`config.mk`:
```
export PLATFORM = ihp-sg13g2
export DESIGN_NAME = seg7_scan_capture_flat
export DESIGN_NICKNAME = d
export VERILOG_FILES = /design/src/rtl/seg7_pkg.sv /design/src/rtl/seg7_scan_capture_if.sv /design/src/rtl/seg7_to_nibble.sv /design/src/rtl/seg7_scan_capture.sv /design/src/flat_wrapper.sv
export SDC_FILE = /design/constraint.sdc
export NUM_CORES = 1
export LEC_CHECK = 0
export BUFFER_PORTS_ARGS = -buffer_cell sg13g2_buf_2
export CORE_MARGIN = 17
export CORE_UTILIZATION = 60
export DETAILED_ROUTE_END_ITERATION = 6
export PLACE_DENSITY = 0.94
export SLEW_MARGIN = 20
export SYNTH_ARGS = -nofsm -noshare
export SYNTH_HDL_FRONTEND = slang
export SYNTH_SLANG_ARGS = --single-unit
export TNS_END_PERCENT = 5
```
`constraint.sdc`:
```
create_clock -name CLK -period 3.6 [get_ports CLK]
set_input_delay 0.18 -clock CLK [delete_from_list [all_inputs] [get_ports CLK]]
set_output_delay 0.18 -clock CLK [all_outputs]
set_load 0.02 [all_outputs]
```
`src/rtl/seg7_pkg.sv`:
```
// Shared 7-segment glyph table and common types.
// Used by both the hex encoder and the scan-capture receiver.
package seg7_pkg;

    localparam int SEG_A = 0;
    localparam int SEG_B = 1;
    localparam int SEG_C = 2;
    localparam int SEG_D = 3;
    localparam int SEG_E = 4;
    localparam int SEG_F_IDX = 5;
    localparam int SEG_G = 6;

    localparam logic [6:0] SEG_ALL = 7'((1 << SEG_A) | (1 << SEG_B) |
                                        (1 << SEG_C) | (1 << SEG_D) |
                                        (1 << SEG_E) | (1 << SEG_F_IDX) |
                                        (1 << SEG_G));

    localparam logic [6:0] SEG_0     = 7'h3F;
    localparam logic [6:0] SEG_1     = 7'h06;
    localparam logic [6:0] SEG_2     = 7'h5B;
    localparam logic [6:0] SEG_3     = 7'h4F;
    localparam logic [6:0] SEG_4     = 7'h66;
    localparam logic [6:0] SEG_5     = 7'h6D;
    localparam logic [6:0] SEG_6     = 7'h7D;
    localparam logic [6:0] SEG_7     = 7'h07;
    localparam logic [6:0] SEG_8     = SEG_ALL;
    localparam logic [6:0] SEG_9     = 7'h67;
    localparam logic [6:0] SEG_A_GLY = 7'h77;
    localparam logic [6:0] SEG_B_GLY = 7'h7C;
    localparam logic [6:0] SEG_C_GLY = 7'h58;
    localparam logic [6:0] SEG_D_GLY = 7'h5E;
    localparam logic [6:0] SEG_E_GLY = 7'h79;
    localparam logic [6:0] SEG_F_GLY = 7'h71;
    localparam logic [6:0] SEG_BLANK = 7'h00;

    localparam int CNT_W = 8;
    localparam logic [CNT_W-1:0] CNT_MAX = '1;

    typedef enum logic {
        ST_IDLE,
        ST_FULL
    } out_state_e;

endpackage

```
`src/rtl/seg7_scan_capture_if.sv`:
```
// Display bus and frame handshake bundle for the scan-capture block.
// master drives the display/ACK side, slave is the capture block.
interface seg7_scan_capture_if #(
    parameter int NDIG = 4
);
    logic [6:0]        SEGLED;
    logic [NDIG-1:0]   DIGEN;
    logic              ACK;
    logic              VALID;
    logic [4*NDIG-1:0] WORD;
    logic [NDIG-1:0]   DIGERR;
    logic [NDIG-1:0]   BLANK;
    logic              OVERRUN;

    modport master (
        output SEGLED, DIGEN, ACK,
        input  VALID, WORD, DIGERR, BLANK, OVERRUN
    );

    modport slave (
        input  SEGLED, DIGEN, ACK,
        output VALID, WORD, DIGERR, BLANK, OVERRUN
    );
endinterface

```
`src/rtl/seg7_to_nibble.sv`:
```
// Combinational segment-pattern to hex nibble decoder.
// Unknown patterns decode to 0 with err set; all-off is blank.
module seg7_to_nibble
    import seg7_pkg::*;
(
    input  logic [6:0] seg_i,
    output logic [3:0] nib_o,
    output logic       err_o,
    output logic       blank_o
);

    // Glyph lookup against the shared table
    always_comb begin
        nib_o   = 4'h0;
        err_o   = 1'b0;
        blank_o = 1'b0;
        unique case (seg_i)
            SEG_0:     nib_o = 4'h0;
            SEG_1:     nib_o = 4'h1;
            SEG_2:     nib_o = 4'h2;
            SEG_3:     nib_o = 4'h3;
            SEG_4:     nib_o = 4'h4;
            SEG_5:     nib_o = 4'h5;
            SEG_6:     nib_o = 4'h6;
            SEG_7:     nib_o = 4'h7;
            SEG_8:     nib_o = 4'h8;
            SEG_9:     nib_o = 4'h9;
            SEG_A_GLY: nib_o = 4'hA;
            SEG_B_GLY: nib_o = 4'hB;
            SEG_C_GLY: nib_o = 4'hC;
            SEG_D_GLY: nib_o = 4'hD;
            SEG_E_GLY: nib_o = 4'hE;
            SEG_F_GLY: nib_o = 4'hF;
            SEG_BLANK: blank_o = 1'b1;
            default:   err_o = 1'b1;
        endcase
    end

endmodule

```
`src/rtl/seg7_scan_capture.sv`:
```
// Multiplexed 7-segment bus receiver: captures each stable digit,
// assembles a frame and presents it over VALID/ACK.
module seg7_scan_capture #(
    parameter int NDIG       = 4,
    parameter int STABLE_CYC = 8
) (
    input logic CLK,
    input logic RST_N,
    seg7_scan_capture_if.slave bus
);
    import seg7_pkg::*;

    localparam logic [CNT_W-1:0] CAP_AT = CNT_W'(STABLE_CYC - 1);

    logic [6:0]        seg_q, seg_p_q;
    logic [NDIG-1:0]   dig_q, dig_p_q;
    logic [CNT_W-1:0]  cnt_q, cnt_d;
    logic              cap_q, cap_d;
    logic              onehot, stable, capture;
    logic [3:0]        dec_nib;
    logic              dec_err, dec_blank;
    logic [NDIG-1:0]   seen_q, seen_d;
    logic [4*NDIG-1:0] work_nib_q, work_nib_d;
    logic [NDIG-1:0]   work_err_q, work_err_d;
    logic [NDIG-1:0]   work_blank_q, work_blank_d;
    logic              complete, ack, ovr_set;
    out_state_e        state_q;
    logic [4*NDIG-1:0] word_q;
    logic [NDIG-1:0]   err_q, blank_q;
    logic              ovr_q;

    assign ack = bus.ACK;

    // Register the display bus once, keeping the previous sample too
    always_ff @(posedge CLK) begin
        if (!RST_N) begin
            seg_q   <= '0;
            seg_p_q <= '0;
            dig_q   <= '0;
            dig_p_q <= '0;
        end else begin
            seg_q   <= bus.SEGLED;
            seg_p_q <= seg_q;
            dig_q   <= bus.DIGEN;
            dig_p_q <= dig_q;
        end
    end

    seg7_to_nibble u_dec (
        .seg_i   (seg_q),
        .nib_o   (dec_nib),
        .err_o   (dec_err),
        .blank_o (dec_blank)
    );

    // Dwell tracking: cnt_d counts repeats of the current sample
    always_comb begin
        onehot = (dig_q != '0) &&
                 ((dig_q & (dig_q - 1'b1)) == '0);
        stable = onehot && (seg_q == seg_p_q) &&
                 (dig_q == dig_p_q);
        cnt_d  = '0;
        cap_d  = 1'b0;
        if (stable) begin
            cnt_d = (cnt_q == CNT_MAX) ? cnt_q : cnt_q + 1'b1;
            cap_d = cap_q;
        end
        capture = onehot && (cnt_d == CAP_AT) && !cap_d;
        cap_d   = cap_d | capture;
    end

    // Stability counter and one-capture-per-dwell flag
    always_ff @(posedge CLK) begin
        if (!RST_N) begin
            cnt_q <= '0;
            cap_q <= 1'b0;
        end else begin
            cnt_q <= cnt_d;
            cap_q <= cap_d;
        end
    end

    // Working frame update; a capture beats the completion clear
    always_comb begin
        complete     = (seen_q == '1);
        seen_d       = complete ? '0 : seen_q;
        work_nib_d   = work_nib_q;
        work_err_d   = work_err_q;
        work_blank_d = work_blank_q;
        if (capture) begin
            seen_d = seen_d | dig_q;
            for (int i = 0; i < NDIG; i++) begin
                if (dig_q[i]) begin
                    work_nib_d[i*4 +: 4] = dec_nib;
                    work_err_d[i]        = dec_err;
                    work_blank_d[i]      = dec_blank;
                end
            end
        end
        ovr_set = complete && (state_q == ST_FULL) && !ack;
    end

    // Seen mask and working frame storage
    always_ff @(posedge CLK) begin
        if (!RST_N) begin
            seen_q       <= '0;
            work_nib_q   <= '0;
            work_err_q   <= '0;
            work_blank_q <= '0;
        end else begin
            seen_q       <= seen_d;
            work_nib_q   <= work_nib_d;
            work_err_q   <= work_err_d;
            work_blank_q <= work_blank_d;
        end
    end

    // Output handshake FSM with registered frame and sticky overrun
    always_ff @(posedge CLK) begin
        if (!RST_N) begin
            state_q <= ST_IDLE;
            word_q  <= '0;
            err_q   <= '0;
            blank_q <= '0;
            ovr_q   <= 1'b0;
        end else begin
            ovr_q <= ovr_set || (ovr_q && !ack);
            unique case (state_q)
                ST_IDLE: begin
                    if (complete) begin
                        state_q <= ST_FULL;
                        word_q  <= work_nib_q;
                        err_q   <= work_err_q;
                        blank_q <= work_blank_q;
                    end
                end
                ST_FULL: begin
                    if (complete && ack) begin
                        word_q  <= work_nib_q;
                        err_q   <= work_err_q;
                        blank_q <= work_blank_q;
                    end else if (!complete && ack) begin
                        state_q <= ST_IDLE;
                    end
                end
            endcase
        end
    end

    assign bus.VALID   = (state_q == ST_FULL);
    assign bus.WORD    = word_q;
    assign bus.DIGERR  = err_q;
    assign bus.BLANK   = blank_q;
    assign bus.OVERRUN = ovr_q;

endmodule

```
`src/flat_wrapper.sv`:
```
// flat-port wrapper written by rule: the top's interface ports become plain ports
module seg7_scan_capture_flat import seg7_pkg::*;
#(
    parameter int NDIG       = 4,
    parameter int STABLE_CYC = 8
)
  (CLK, RST_N, bus_SEGLED, bus_DIGEN, bus_ACK, bus_VALID, bus_WORD, bus_DIGERR, bus_BLANK, bus_OVERRUN);
  seg7_scan_capture_if #(.NDIG(NDIG)) bus_i ();
  input logic CLK;
  input logic RST_N;
  input wire logic [$bits(bus_i.SEGLED)-1:0] bus_SEGLED;
  input wire logic [$bits(bus_i.DIGEN)-1:0] bus_DIGEN;
  input wire logic [$bits(bus_i.ACK)-1:0] bus_ACK;
  output wire logic [$bits(bus_i.VALID)-1:0] bus_VALID;
  output wire logic [$bits(bus_i.WORD)-1:0] bus_WORD;
  output wire logic [$bits(bus_i.DIGERR)-1:0] bus_DIGERR;
  output wire logic [$bits(bus_i.BLANK)-1:0] bus_BLANK;
  output wire logic [$bits(bus_i.OVERRUN)-1:0] bus_OVERRUN;
  assign bus_i.SEGLED = bus_SEGLED;
  assign bus_i.DIGEN = bus_DIGEN;
  assign bus_i.ACK = bus_ACK;
  assign bus_VALID = bus_i.VALID;
  assign bus_WORD = bus_i.WORD;
  assign bus_DIGERR = bus_i.DIGERR;
  assign bus_BLANK = bus_i.BLANK;
  assign bus_OVERRUN = bus_i.OVERRUN;
  seg7_scan_capture #(.NDIG(NDIG), .STABLE_CYC(STABLE_CYC)) u_core (.CLK(CLK), .RST_N(RST_N), .bus(bus_i));
endmodule
```
-- Word level (Yosys, flattened, before mapping)
Index checks and enable logic that the tools add are counted.
- $add $sub $neg: 2
- multiplexer cells: 21
- reduce and logical (&&, ||, !) cells: 23
- bitwise gates (word level): 4
- equal/unequal tests: 23
- operators with widths (kind ; count):
    equality test 7 bit (second input constant) ; 13
    one-hot mux 4 bit (15 select lines) ; 1
    2-to-1 mux 16 bit ; 2
    one-hot mux 16 bit (2 select lines) ; 1
    2-to-1 mux 4 bit ; 6
    OR reduction 17 bit ; 1
    2-to-1 mux 8 bit ; 2
    one-hot mux 4 bit (2 select lines) ; 2
    equality test 7 x 3 -> 1 bit (second input constant) ; 2
    logical AND 1 bit ; 10
    AND reduction 2 bit ; 5
    adder 8 x 1 -> 8 bit (second input constant) ; 1
    equality test 8 x 3 -> 1 bit (second input constant) ; 1
    equality test 8 bit (second input constant) ; 1
    equality test 7 x 6 -> 1 bit (second input constant) ; 1
    equality test 7 bit ; 1
    zero test 7 bit ; 1
    2-to-1 mux 1 bit ; 6
    AND 4 bit ; 1
    equality test 4 bit ; 1
    equality test 4 bit (second input constant) ; 1
    zero test 4 bit ; 1
    OR 4 bit ; 1
    nonzero test 4 bit ; 1
    other kinds (8) ; 10
- bits of input ports: 14
- bits in registers: 85

-- Depth between registers and ports, before layout
Gate-level depths: netlist of the first run.
- word-level depth: 11
- gate-level depth with buffers: 8

-- Modules after synthesis
Synthesis of the first run repeated with hierarchy kept, for this count alone.
- cells, all modules: 404
- area total of the unflattened synthesis: 7426.2 um2
- by module, submodules not included (module ; area an instance (um2) ; sequential area each (um2) ; instances ; cells each):
    seg7_scan_capture ; 6662.4 ; 4164.0 ; 1 ; 334
    seg7_to_nibble ; 763.7 ; 0.0 ; 1 ; 70

-- Worst setup path after synthesis of the first run
No wires, ideal clock.
- path type: flip-flop to flip-flop
- start: register u_core.cnt_q[0]
- end: register u_core.work_nib_q[11]
- period minus slack after synthesis: 1264 ps
- library setup time: 117 ps
- arrival: 1147 ps
- buffers on the path: 0
- data required time: 3483 ps
- stages on the path, launching flop included: 7
- slack: 2336 ps
- path through: dfrbpq_1 and4_2 nand4_1 a21oi_2 nand4_1 mux2_1 and2_1
- word-level cells in the longest chain between the ends: 7
- elaborated cells between the ends (all ways): 8
- ends and longest elaborated chain (what ; line ; text):
    start: declaration ; seg7_scan_capture.sv:17 ; logic [CNT_W-1:0] cnt_q, cnt_d;
    start signal: assignment ; seg7_scan_capture.sv:78 ; cnt_q <= cnt_d;
    adder 8 x 1 -> 8 bit / equality test 8 bit (equally long branches) ; seg7_scan_capture.sv:65 ; cnt_d = (cnt_q == CNT_MAX) ? cnt_q : cnt_q + 1'b1;
    2-to-1 mux 8 bit (*) ; seg7_scan_capture.sv:65 ;
    2-to-1 mux 8 bit (*) ; seg7_scan_capture.sv:64 ; if (stable) begin
    equality test 8 x 3 -> 1 bit (*) ; seg7_scan_capture.sv:68 ; capture = onehot && (cnt_d == CAP_AT) && !cap_d;
    logical AND 1 bit (*) (2 in a row) ; seg7_scan_capture.sv:68 ;
    AND reduction 2 bit (no line) (*) ; - ;
    end signal: assignment ; seg7_scan_capture.sv:112 ; work_nib_q <= work_nib_d;
    end: declaration ; seg7_scan_capture.sv:23 ; logic [4*NDIG-1:0] work_nib_q, work_nib_d;
Every way passes the cells marked *; elsewhere a longest branch is shown, timed or not.
A chain may end at the register's enable or synchronous reset.

-- Final worst setup path of the first run
- start: register u_core.cnt_q[0]
- end: register u_core.work_nib_q[0]
Same word-level chain as after synthesis.

==> impl_metrics.yaml, run 1 <==
floorplan:
  tapCellCount: 0
  io-pin-count: 40
  die_height_um: 142
  dieWidth_um: 142
  fp-row-count: 28
  die_area_mm2: 0.0202
  initial_core_util_pct: 61.7
  core_area_mm2: 0.0114
logic_synthesis:
  synth_seq_cells: 85
  yosys.cell_types.count: 32
  netlist_area_mm2: 0.00702
  synth_warnings: 1
  synth_xor_xnor_area_share_pct: 2.69
  yosys.area_share.simple_pct: 22.4
  synthCells: 393
  yosysSeqAreaShare_pct: 59.3
  synth_comb_area_leader: "simple AND/OR/NAND/NOR gates"
  synthMuxAreaShare_pct: 1.03
  synth_compound_area_share_pct: 10.7
  avgSynthCellArea_um2: 17.9
clocking:
  clk_latency_ns: 0.34
  clkTransAtPathRegs_ns: 0.03
  cts_resized: 0
  cts.path.max_buffers: 2
  cts-root-buf: "buf_4"
  cts_tree: "done"
  cts_buffers: 17
  clock-sinks: 85
  h-tree-depth: 4
routing:
  routed_wl_um: 11300
  metal3_length_um: 4460
  vias_per_cell: 5.42
  wl_metal2_um: 6510
  ant_nets: 0
  post-route-drc-count: 0
  drtIter0Drc: 285
  drt-pass1-iter-count: 4
  vias: 3042
  detail_route.wl_per_cell_um: 20.1
  wl_metal4_um: 311
power:
  swShare_pct: 14.8
  p_total_w: 0.00195
  power_frac_comb_pct: 3.5
  p_int_w: 0.00166
  p_clk_share_pct: 30.0
  p_switching_w: 0.000288
  seqPwrFrac_pct: 66.5
  p_per_area_mw_per_mm2: 226
  peakVddDrop_mv: 2.31
  p_leak_nw: 223
setup_path:
  worstSetupPathType: "flip-flop to flip-flop"
  required_ns: 3.82
  crit_fanout: 7
  cp-end-kind: "flip-flop"
  crit_path_start_kind: "flip-flop"
  worstPathArrival_ns: 1.83
  r2r_cells: 7
sta:
  relSlewSlack_pct: 86.1
  min_period_ns: 1.61
  max_freq_ghz: 0.622
  setup-tns-final_ns: 0
  slew_violations: 0
  finClkSkew_ns: 0.00417
  tightestPinTransition_ns: 0.348
  hold_viol: 0
  drv_fanout: 1
  rsz0062_at_grt: "no"
  finalSetupViolCount: 0
  hold_slack_ns: 0.149
  setup_ws_ns: 1.99
  fin_crit_sh_pct: 44.7
worst_hold_path:
  hold_depth: 3
  hold_path.class: "primary input to flip-flop"
grt:
  grt_pass1_vias: 3073
  grt_first_pass_wirelength_um: 18900
  antenna_found_initial: 0
  grt_overflow_total: 0
  grt_start_max_net_pins: 17
  grt_usage_pct: 8.38
place:
  gp_congestion: 0.471
  io_buffers: 39
  dpl.hpwl_um: 8540
  preCtsSetupSlack_ns: 2.02
  dp.cells: 521
final_layout:
  syn2layout_area_growth_pct: 22.8
  layout_common_cells: "85 x dfrbpq_1, 85 x tiehi, 44 x nand2_1, 42 x a21oi_1, 39 x buf_2"
  finalNetCount: 566
  drive_gt1_share_pct: 10.5
  fin_cells: 561
  num_antenna_cells: 0
status:
  failed_checks: "fanout limit"
  status: "finished, violations left"
flow_run:
  drv_cap: 0
state kept, by name (all words and copies together) (netlist names):
name / count
u_core.bus.WORD: 16
u_core.work_nib_q: 16
u_core.cnt_q: 8
u_core.seg_p_q: 7
u_core.seg_q: 7
u_core.bus.BLANK: 4
u_core.bus.DIGERR: 4
u_core.dig_p_q: 4
u_core.dig_q: 4
u_core.seen_q: 4
u_core.work_blank_q: 4
u_core.work_err_q: 4
u_core.bus.OVERRUN: 1
u_core.bus.VALID: 1
u_core.cap_q: 1
layer usage:
layer	GRT usage [%]	vias up	part of all wire [%]
Metal5	0	-	0
Metal4	0.0926	0	2.8
Metal3	12.0	61	40
Metal2	22.7	1333	58
Metal1	-	1648	-
layout make-up:
class	instances	area [um^2]
fillers	483	2770
multi-input cells	276	2580
inverters	5	27.2
tie cells	85	617
clock inverters	11	59.9
clock buffers	17	392
flip-flops and latches	85	4160
repair buffers	82	775
cell families (layout without fill, tap and decap cells):
family	after synthesis	count (layout)
and+or+nand+nor	179	179
DFF	85	85
AOI/OAI and AO/OA	80	80
buffers and inverters	31	115
xor gates and xnor gates	13	13
muxes	4	4
other	1	85
cell usage after synthesis (all sizes together):
master	number	share of area [%]
nand2	44	4.6
and2	23	3.0
and4	1	0.23
nor2b	4	0.52
nor3	5	0.75
or4	1	0.21
a21oi	43	5.6
nand3b	2	0.36
nand4	11	1.7
tiehi	1	0.10
a21o	2	0.36
xnor2	11	2.3
dfrbpq	85	59
mux2	4	1.0
o21ai	31	4.0
or2	4	0.52
buf	26	3.4
inv	5	0.39
or3	1	0.18
xor2	2	0.41
nand3	30	3.9
and3	1	0.18
nand2b	30	3.9
a22oi	3	0.46
nor2	19	2.0
a221oi	1	0.21
nor4	3	0.47
worst max-delay path, stage by stage (launching register included):
cell	delay, ns
dfrbpq_1	0.24
and4_2	0.24
nand4_1	0.18
a21oi_2	0.14
nand4_1	0.33
buf_1	0.22
nand3_1	0.09
o21ai_1	0.05
metrics by stage:
stage,instance area [um^2],util [%]
final,8610,75.7
after global routing,8610,75.7
after CTS,8610,75.7
after detailed placement,7970,70.0
after global placement,7970,70.0
after floorplan,7630,-
what timing repair did:
item / 4_1_cts / 5_1_grt
hold buffers: 12 / 0
hold endpoints to repair: 12 / 0
setup buffers: 0 / 0
power by group through the flow:
stage                     clock network [W]  logic [W]  registers [W]
after global routing               0.000637  0.0000772        0.00129
after detailed placement                  0  0.0000577        0.00131
after floorplan                           0  0.0000455        0.00130
final                              0.000584  0.0000691        0.00129
after CTS                          0.000594  0.0000659        0.00129
after global placement                    0  0.0000549        0.00131
final timing paths:
kind | startpoint | to | slack (ns)
max | u_core.cnt_q[0] | u_core.work_nib_q[0] | 1.99
min | RST_N | u_core.seen_q[3] | 0.15
max reg2reg | u_core.cnt_q[0] | u_core.work_nib_q[0] | 1.99
min reg2reg | u_core.bus.OVERRUN | u_core.bus.OVERRUN | 0.29
Power figures use the tool's default switching activity.
==> run 2: changes to the inputs <==
ABC_AREA = 1   (was not set)
CORE_UTILIZATION = 59   (was 60)
PLACE_DENSITY = 0.92   (was 0.94)
clock period = 1.6 ns   (was 3.6 ns; I/O delays follow)
==> run 2 against run 1 <==
  * The run ends with fanout limit, setup timing unresolved
  * Largest power group unchanged
  * Non-clock buffer count up 20
  * Flip-flop and latch count unchanged
  * Sequential power is 130% higher
  * Synthesized cell count rose by 35%
  * Setup slack got worse by 2.0 ns
  * Die area rose by 11%
  * First-iteration DRC count increased by 7.0%
  * Combinational power increased to 2.8 times the previous value
  * Register-to-register slack worse by 2.0 ns
  * Total power increased by 130%
==> impl_metrics.yaml, run 2 <==
sta:
  finalSetupViolCount: 1
  relSlewSlack_pct: 86.4
  finClkSkew_ns: 0.00637
  drv_fanout: 1
  rsz0062_at_grt: "yes"
  max_freq_ghz: 0.624
  hold_viol: 0
  setup_ws_ns: -0.00255
  slew_violations: 0
  fin_crit_sh_pct: 100
  tightestPinTransition_ns: 0.341
  min_period_ns: 1.60
grt:
  antenna_found_initial: 0
  grt_first_pass_wirelength_um: 22200
  grt_usage_pct: 8.58
  grt_pass1_vias: 3696
  grt_start_max_net_pins: 17
  grt_overflow_total: 0
setup_path:
  max_stage_delay_ns: 0.21
  crit_path_start_kind: "flip-flop"
  crit_fanout: 7
  worstPathArrival_ns: 1.80
  required_ns: 1.80
  slowest_stage: "nor2b_2"
  r2r_end: "u_core.seen_q[0]"
  cp_common_cell: "nor3_2"
  cp-end-kind: "flip-flop"
  reg2reg_from: "u_core.cnt_q[2]"
  rrSetupSlack_ns: -0.003
  r2r_cells: 9
  worstSetupPathType: "flip-flop to flip-flop"
  path_cells: "nand3_1, nor3_2, xor2_1, nor3_2, nor2b_2, buf_8, nand2_2, buf_1, a21oi_1"
logic_synthesis:
  yosysSeqAreaShare_pct: 52.5
  ys_top_cells_by_area: "dfrbpq_1 53%, nand2_1 8.6%, inv_1 5.5%, nor2_1 4.6%, nand2b_2 4.4%"
  yosys.cell_types.count: 24
  synth_top_cell_by_area: "dfrbpq_1"
  synth_top_area_share_pct: 52.5
  synthCells: 530
  yosysMostFrequentCell: "nand2_1"
  synthFlopType: "dfrbpq_1"
  netlist_area_mm2: 0.00793
  avgSynthCellArea_um2: 15.0
  synth_commonest_cells: "94 x nand2_1, 85 x dfrbpq_1, 80 x inv_1"
  synth_warnings: 1
  synth_seq_cells: 85
clocking:
  cts_tree: "done"
  h-tree-depth: 4
  cts_buffers: 17
  cts.path.max_buffers: 2
  cts-root-buf: "buf_4"
  clkTransAtPathRegs_ns: 0.03
  clock-sinks: 85
  clk_latency_ns: 0.34
power:
  p_int_w: 0.00374
  peakVddDrop_mv: 9.20
  power_frac_comb_pct: 4.3
  p_clk_share_pct: 30.0
  seqPwrFrac_pct: 65.6
  p_leak_nw: 275
  p_total_w: 0.00444
  swShare_pct: 15.7
  p_switching_w: 0.000698
  p_per_area_mw_per_mm2: 452
place:
  gp_congestion: 0.477
  dpl.hpwl_um: 10100
  io_buffers: 39
  placed_cell_area_mm2: 0.00891
  preCtsSetupSlack_ns: -0.0220
routing:
  vias_per_cell: 5.34
  metal3_length_um: 5200
  vias: 3829
  routed_wl_um: 13600
  wl_metal2_um: 7670
  post-route-drc-count: 0
  wl_metal4_um: 780
  drtIter0Drc: 305
  highest-signal-layer: "Metal4"
  ant_nets: 0
  detail_route.wl_per_cell_um: 19.0
  drt-pass1-iter-count: 4
flow_run:
  drv_cap: 0
final_layout:
  layout_commonest_cell: "nand2_1"
  syn2layout_area_growth_pct: 24.2
  drive_gt1_share_pct: 17.3
  num_antenna_cells: 0
  layout_common_cells: "93 x nand2_1, 90 x inv_1, 85 x tiehi, 80 x dfrbpq_1, 45 x nor2_1"
  fin_area_mm2: 0.00984
  finalNetCount: 722
floorplan:
  core_area_mm2: 0.0131
  tapCellCount: 0
  initial_core_util_pct: 60.7
  io-pin-count: 40
  fp-row-count: 30
  dieWidth_um: 150
  die_area_mm2: 0.0225
  die_height_um: 150
worst_hold_path:
  hold_path.class: "primary input to flip-flop"
  hold_depth: 3
  hold_end: "u_core.bus.OVERRUN"
  min_from: "bus_ACK"
status:
  failed_checks: "fanout limit, setup timing"
  status: "finished, violations left"
[run 2: changes by cell type after synthesis, sizes merged, moves of 5 or more]
cell	delta
nand3	+5
and2	-23
a21oi	-5
inv	+77
xnor2	-5
nand2	+55
nor3	+5
nor2b	+24
nor2	+31
[run 2: cell families after synthesis]
| logic type | synth area share, % |
|---|---|
| AO/OA/AOI/OAI | 7.44 |
| flip-flops | 52.5 |
| buffers and inverters | 9.11 |
| AND/OR/NAND/NOR | 28.8 |
| other | 0.0916 |
| XOR/XNOR | 2.01 |
[run 2: metrics by stage]
stage,std cells,hold slack (ns),setup TNS (ns),util [%]
floorplan,614,0.139,0,-
finish,717,0.235,-0.00255,75.3
CTS,709,0.223,0,73.8
detailed placement,661,0.211,-0.0326,68.2
global placement,661,0.206,0,68.2
global route,717,0.206,-3.36,75.3
[run 2: routing by layer]
metal | up-vias | GRT usage (%)
Metal1 | 1987 | -
Metal2 | 1681 | 23.8
Metal3 | 161 | 11.8
Metal4 | 0 | 0.205
Metal5 | - | 0
[run 2: worst max-delay path by stage]
stage	from	endpoint	slack [ns]	cells past startpoint
after detailed placement	u_core.cnt_q[1]	u_core.work_nib_q[12]	-0.02	9
final	u_core.cnt_q[2]	u_core.seen_q[0]	-0.003	9
after global placement	u_core.cnt_q[1]	u_core.work_err_q[3]	0.10	9
after global routing	u_core.cnt_q[0]	u_core.seen_q[0]	-0.17	10
after floorplan	u_core.cnt_q[0]	u_core.work_nib_q[15]	0.25	9
after CTS	u_core.cnt_q[1]	u_core.work_nib_q[10]	0.004	9
[run 2: cell type report]
class                           count  area (um^2)
Multi-Input combinational cell    335         3090
Tie cell                           85          617
Timing Repair Buffer              102         1050
Inverter                           82          452
Fill cell                         520         3220
Sequential cell                    85         4170
Clock inverter                     11         59.9
Clock buffer                       17          392
[run 2: critical path: cells and delay by family (launching register included)]
family	cells	cell delay (ns)
buf+inv	2	0.24
simple gates	5	0.81
flops	1	0.19
compound gates	1	0.08
xor+xnor	1	0.16
[run 2: repair_timing]
item / CTS / global route
resized for setup: 1 / 25
hold buffers: 14 / 0
pin swaps: 2 / 7
endpoints found under the hold margin: 16 / 0
setup buffers: 6 / 8
endpoints found under the setup margin: 10 / 28
[run 2: power by group through the flow]
stage | Clock [W] | Sequential, W | Combinational [W]
after floorplan | 0 | 0.00293 | 0.000132
after global placement | 0 | 0.00294 | 0.000152
after detailed placement | 0 | 0.00294 | 0.000159
after CTS | 0.00135 | 0.00291 | 0.000181
after global routing | 0.00145 | 0.00292 | 0.000217
final | 0.00133 | 0.00292 | 0.000192
==> run 3: changes to the inputs <==
CORE_UTILIZATION = 36   (was 59)
PLACE_DENSITY = 0.64   (was 0.92)
==> run 3 against run 2 <==
  * Via count is 7.1% lower
  * Final area is 2.9% higher
  * Global-route usage is 3.1 points lower
  * Clock power is 65% higher
  * Flip-flop and latch count stayed put
  * Register-to-register slack better by 0.07 ns
  * First-iteration DRC count is 55% lower
  * The run ends with fanout limit unresolved
  * Die area is 48% higher
  * Sequential share of layout area is 1.2 points lower
  * Largest power group unchanged
==> impl_metrics.yaml, run 3 (synthesized netlist as in run 2, its figures left out) <==
final_layout:
  seqCellArea_mm2: 0.00417
  nFillCells: 1259
  fin_cells: 724
  layout_commonest_cell: "nand2_1"
  drive_gt1_share_pct: 16.2
  syn2layout_area_growth_pct: 27.8
  layout_common_cells: "93 x nand2_1, 90 x inv_1, 85 x tiehi, 80 x dfrbpq_1, 51 x buf_1"
  finalNetCount: 729
  num_antenna_cells: 0
  multiInputGateArea_mm2: 0.00307
grt:
  grt_overflow_total: 0
  antenna_found_initial: 0
  busiest_layer: "Metal2"
  grtUsagemetal4_pct: 0.0674
  grt_use_metal3_pct: 8.39
  grt_pass1_vias: 3656
  grt_first_pass_wirelength_um: 21100
  grt_start_max_net_pins: 17
  grt_usage_pct: 5.44
  use_metal2_pct: 13.9
setup_path:
  max_stage_delay_ns: 0.19
  r2r_cells: 11
  cp-end-kind: "flip-flop"
  worstPathArrival_ns: 1.71
  rrSetupSlack_ns: 0.07
  crit_path_start_kind: "flip-flop"
  required_ns: 1.77
  path_cells: "nand3_1, nor3_2, buf_1, nand4_1, nand3_1, nand2_1, nor2b_2, buf_2, nand2_2, nand2b_2, nor2b_2"
  worstSetupPathType: "flip-flop to flip-flop"
  reg2reg_from: "u_core.cnt_q[1]"
  slowest_stage: "dfrbpq_2"
  r2r_end: "u_core.work_err_q[0]"
  crit_fanout: 7
power:
  p_per_area_mw_per_mm2: 524
  peakVddDrop_mv: 7.31
  p_leak_nw: 752
  p_total_w: 0.00531
sta:
  slew_violations: 0
  min_period_ns: 1.53
  relSlewSlack_pct: 91.4
  setup_ws_ns: 0.0676
  rsz0062_at_grt: "yes"
  finClkSkew_ns: 0.00825
  tightestPinTransition_ns: 0.217
  max_freq_ghz: 0.653
  finalSetupViolCount: 0
  fin_crit_sh_pct: 95.8
  hold_viol: 0
  drv_fanout: 1
place:
  gp_congestion: 0.463
  preCtsSetupSlack_ns: 0.0150
  dpl.hpwl_um: 9810
  dp.cells: 674
  io_buffers: 39
routing:
  drtIter0Drc: 136
  post-route-drc-count: 0
  ant_nets: 0
  detail_route.wl_per_cell_um: 17.6
  vias_per_cell: 4.91
  vias: 3557
  routed_wl_um: 12800
  drt-pass1-iter-count: 4
clocking:
  cts_buffers: 17
  clk_latency_ns: 0.30
  cts.path.max_buffers: 2
  cts-root-buf: "buf_8"
  clkTransAtPathRegs_ns: 0.03
  h-tree-depth: 4
  cts_tree: "done"
  clock-sinks: 85
worst_hold_path:
  hold_depth: 3
  hold_path.class: "primary input to flip-flop"
  min_from: "RST_N"
  hold_end: "u_core.seg_p_q[0]"
floorplan:
  core_area_mm2: 0.0212
  die_area_mm2: 0.0333
  tapCellCount: 0
  fp-row-count: 38
  initial_core_util_pct: 37.3
  dieWidth_um: 182
  die_height_um: 182
  io-pin-count: 40
status:
  status: "finished, violations left"
  failed_checks: "fanout limit"
flow_run:
  drv_cap: 0
-- run 3: changes by cell type in the layout (fill, tap and decap cells not counted), sizes merged --
cell	previous run	this run
buf	105	114
dlygate4sd3	14	12
-- run 3: cell type report --
class	count	share of cell area [%]
sequential	85	41.2
clock inverter	11	0.591
multi-input combinational	335	30.3
clock buffer	17	7.40
tie	85	6.09
timing repair buffer	109	9.91
inverter	82	4.46
-- run 3: where the power goes --
part / total, W / internal (W) / switching (W)
combinational: 0.000189 / 0.0000715 / 0.000117
sequential: 0.00292 / 0.00290 / 0.0000161
clock: 0.00220 / 0.00152 / 0.000683
-- run 3: how the worst max path moves through the flow --
stage	startpoint	to	slack, ns
floorplan	u_core.cnt_q[0]	u_core.work_nib_q[15]	0.25
global placement	u_core.cnt_q[1]	u_core.work_nib_q[13]	0.04
detailed placement	u_core.cnt_q[1]	u_core.work_nib_q[12]	0.01
CTS	u_core.cnt_q[1]	u_core.work_blank_q[3]	0.001
global route	u_core.cnt_q[1]	u_core.work_blank_q[0]	-0.04
finish	u_core.cnt_q[1]	u_core.work_err_q[0]	0.07
-- run 3: worst max-delay path: cells and delay by family, from the launching register on --
family | cells | cell delay [ns]
buf+inv | 2 | 0.24
flops | 1 | 0.19
simple gates | 9 | 0.99
-- run 3: metal layers --
metal / routed length [um] / up-vias
Metal5: 0 / -
Metal4: 355 / 0
Metal3: 5360 / 64
Metal2: 7060 / 1489
Metal1: - / 2004
-- run 3: through the flow --
stage	setup TNS (ns)	cell area, um^2	hold WS (ns)	utilization, %
final	0	10100	0.00125	47.7
after global routing	-0.447	10100	0.0271	47.7
after CTS	0	9990	0.00629	47.1
after detailed placement	0	8990	0.213	42.3
after global placement	0	8990	0.207	42.3
after floorplan	0	8530	0.139	-
-- run 3: what timing repair did --
| action | 4_1_cts | 5_1_grt |
|---|---|---|
| hold buffers | 12 | 0 |
| setup buffers | 0 | 10 |
| gates resized for setup | 0 | 15 |
| endpoints found under the hold margin | 12 | 0 |
| endpoints found under the setup margin | 0 | 28 |
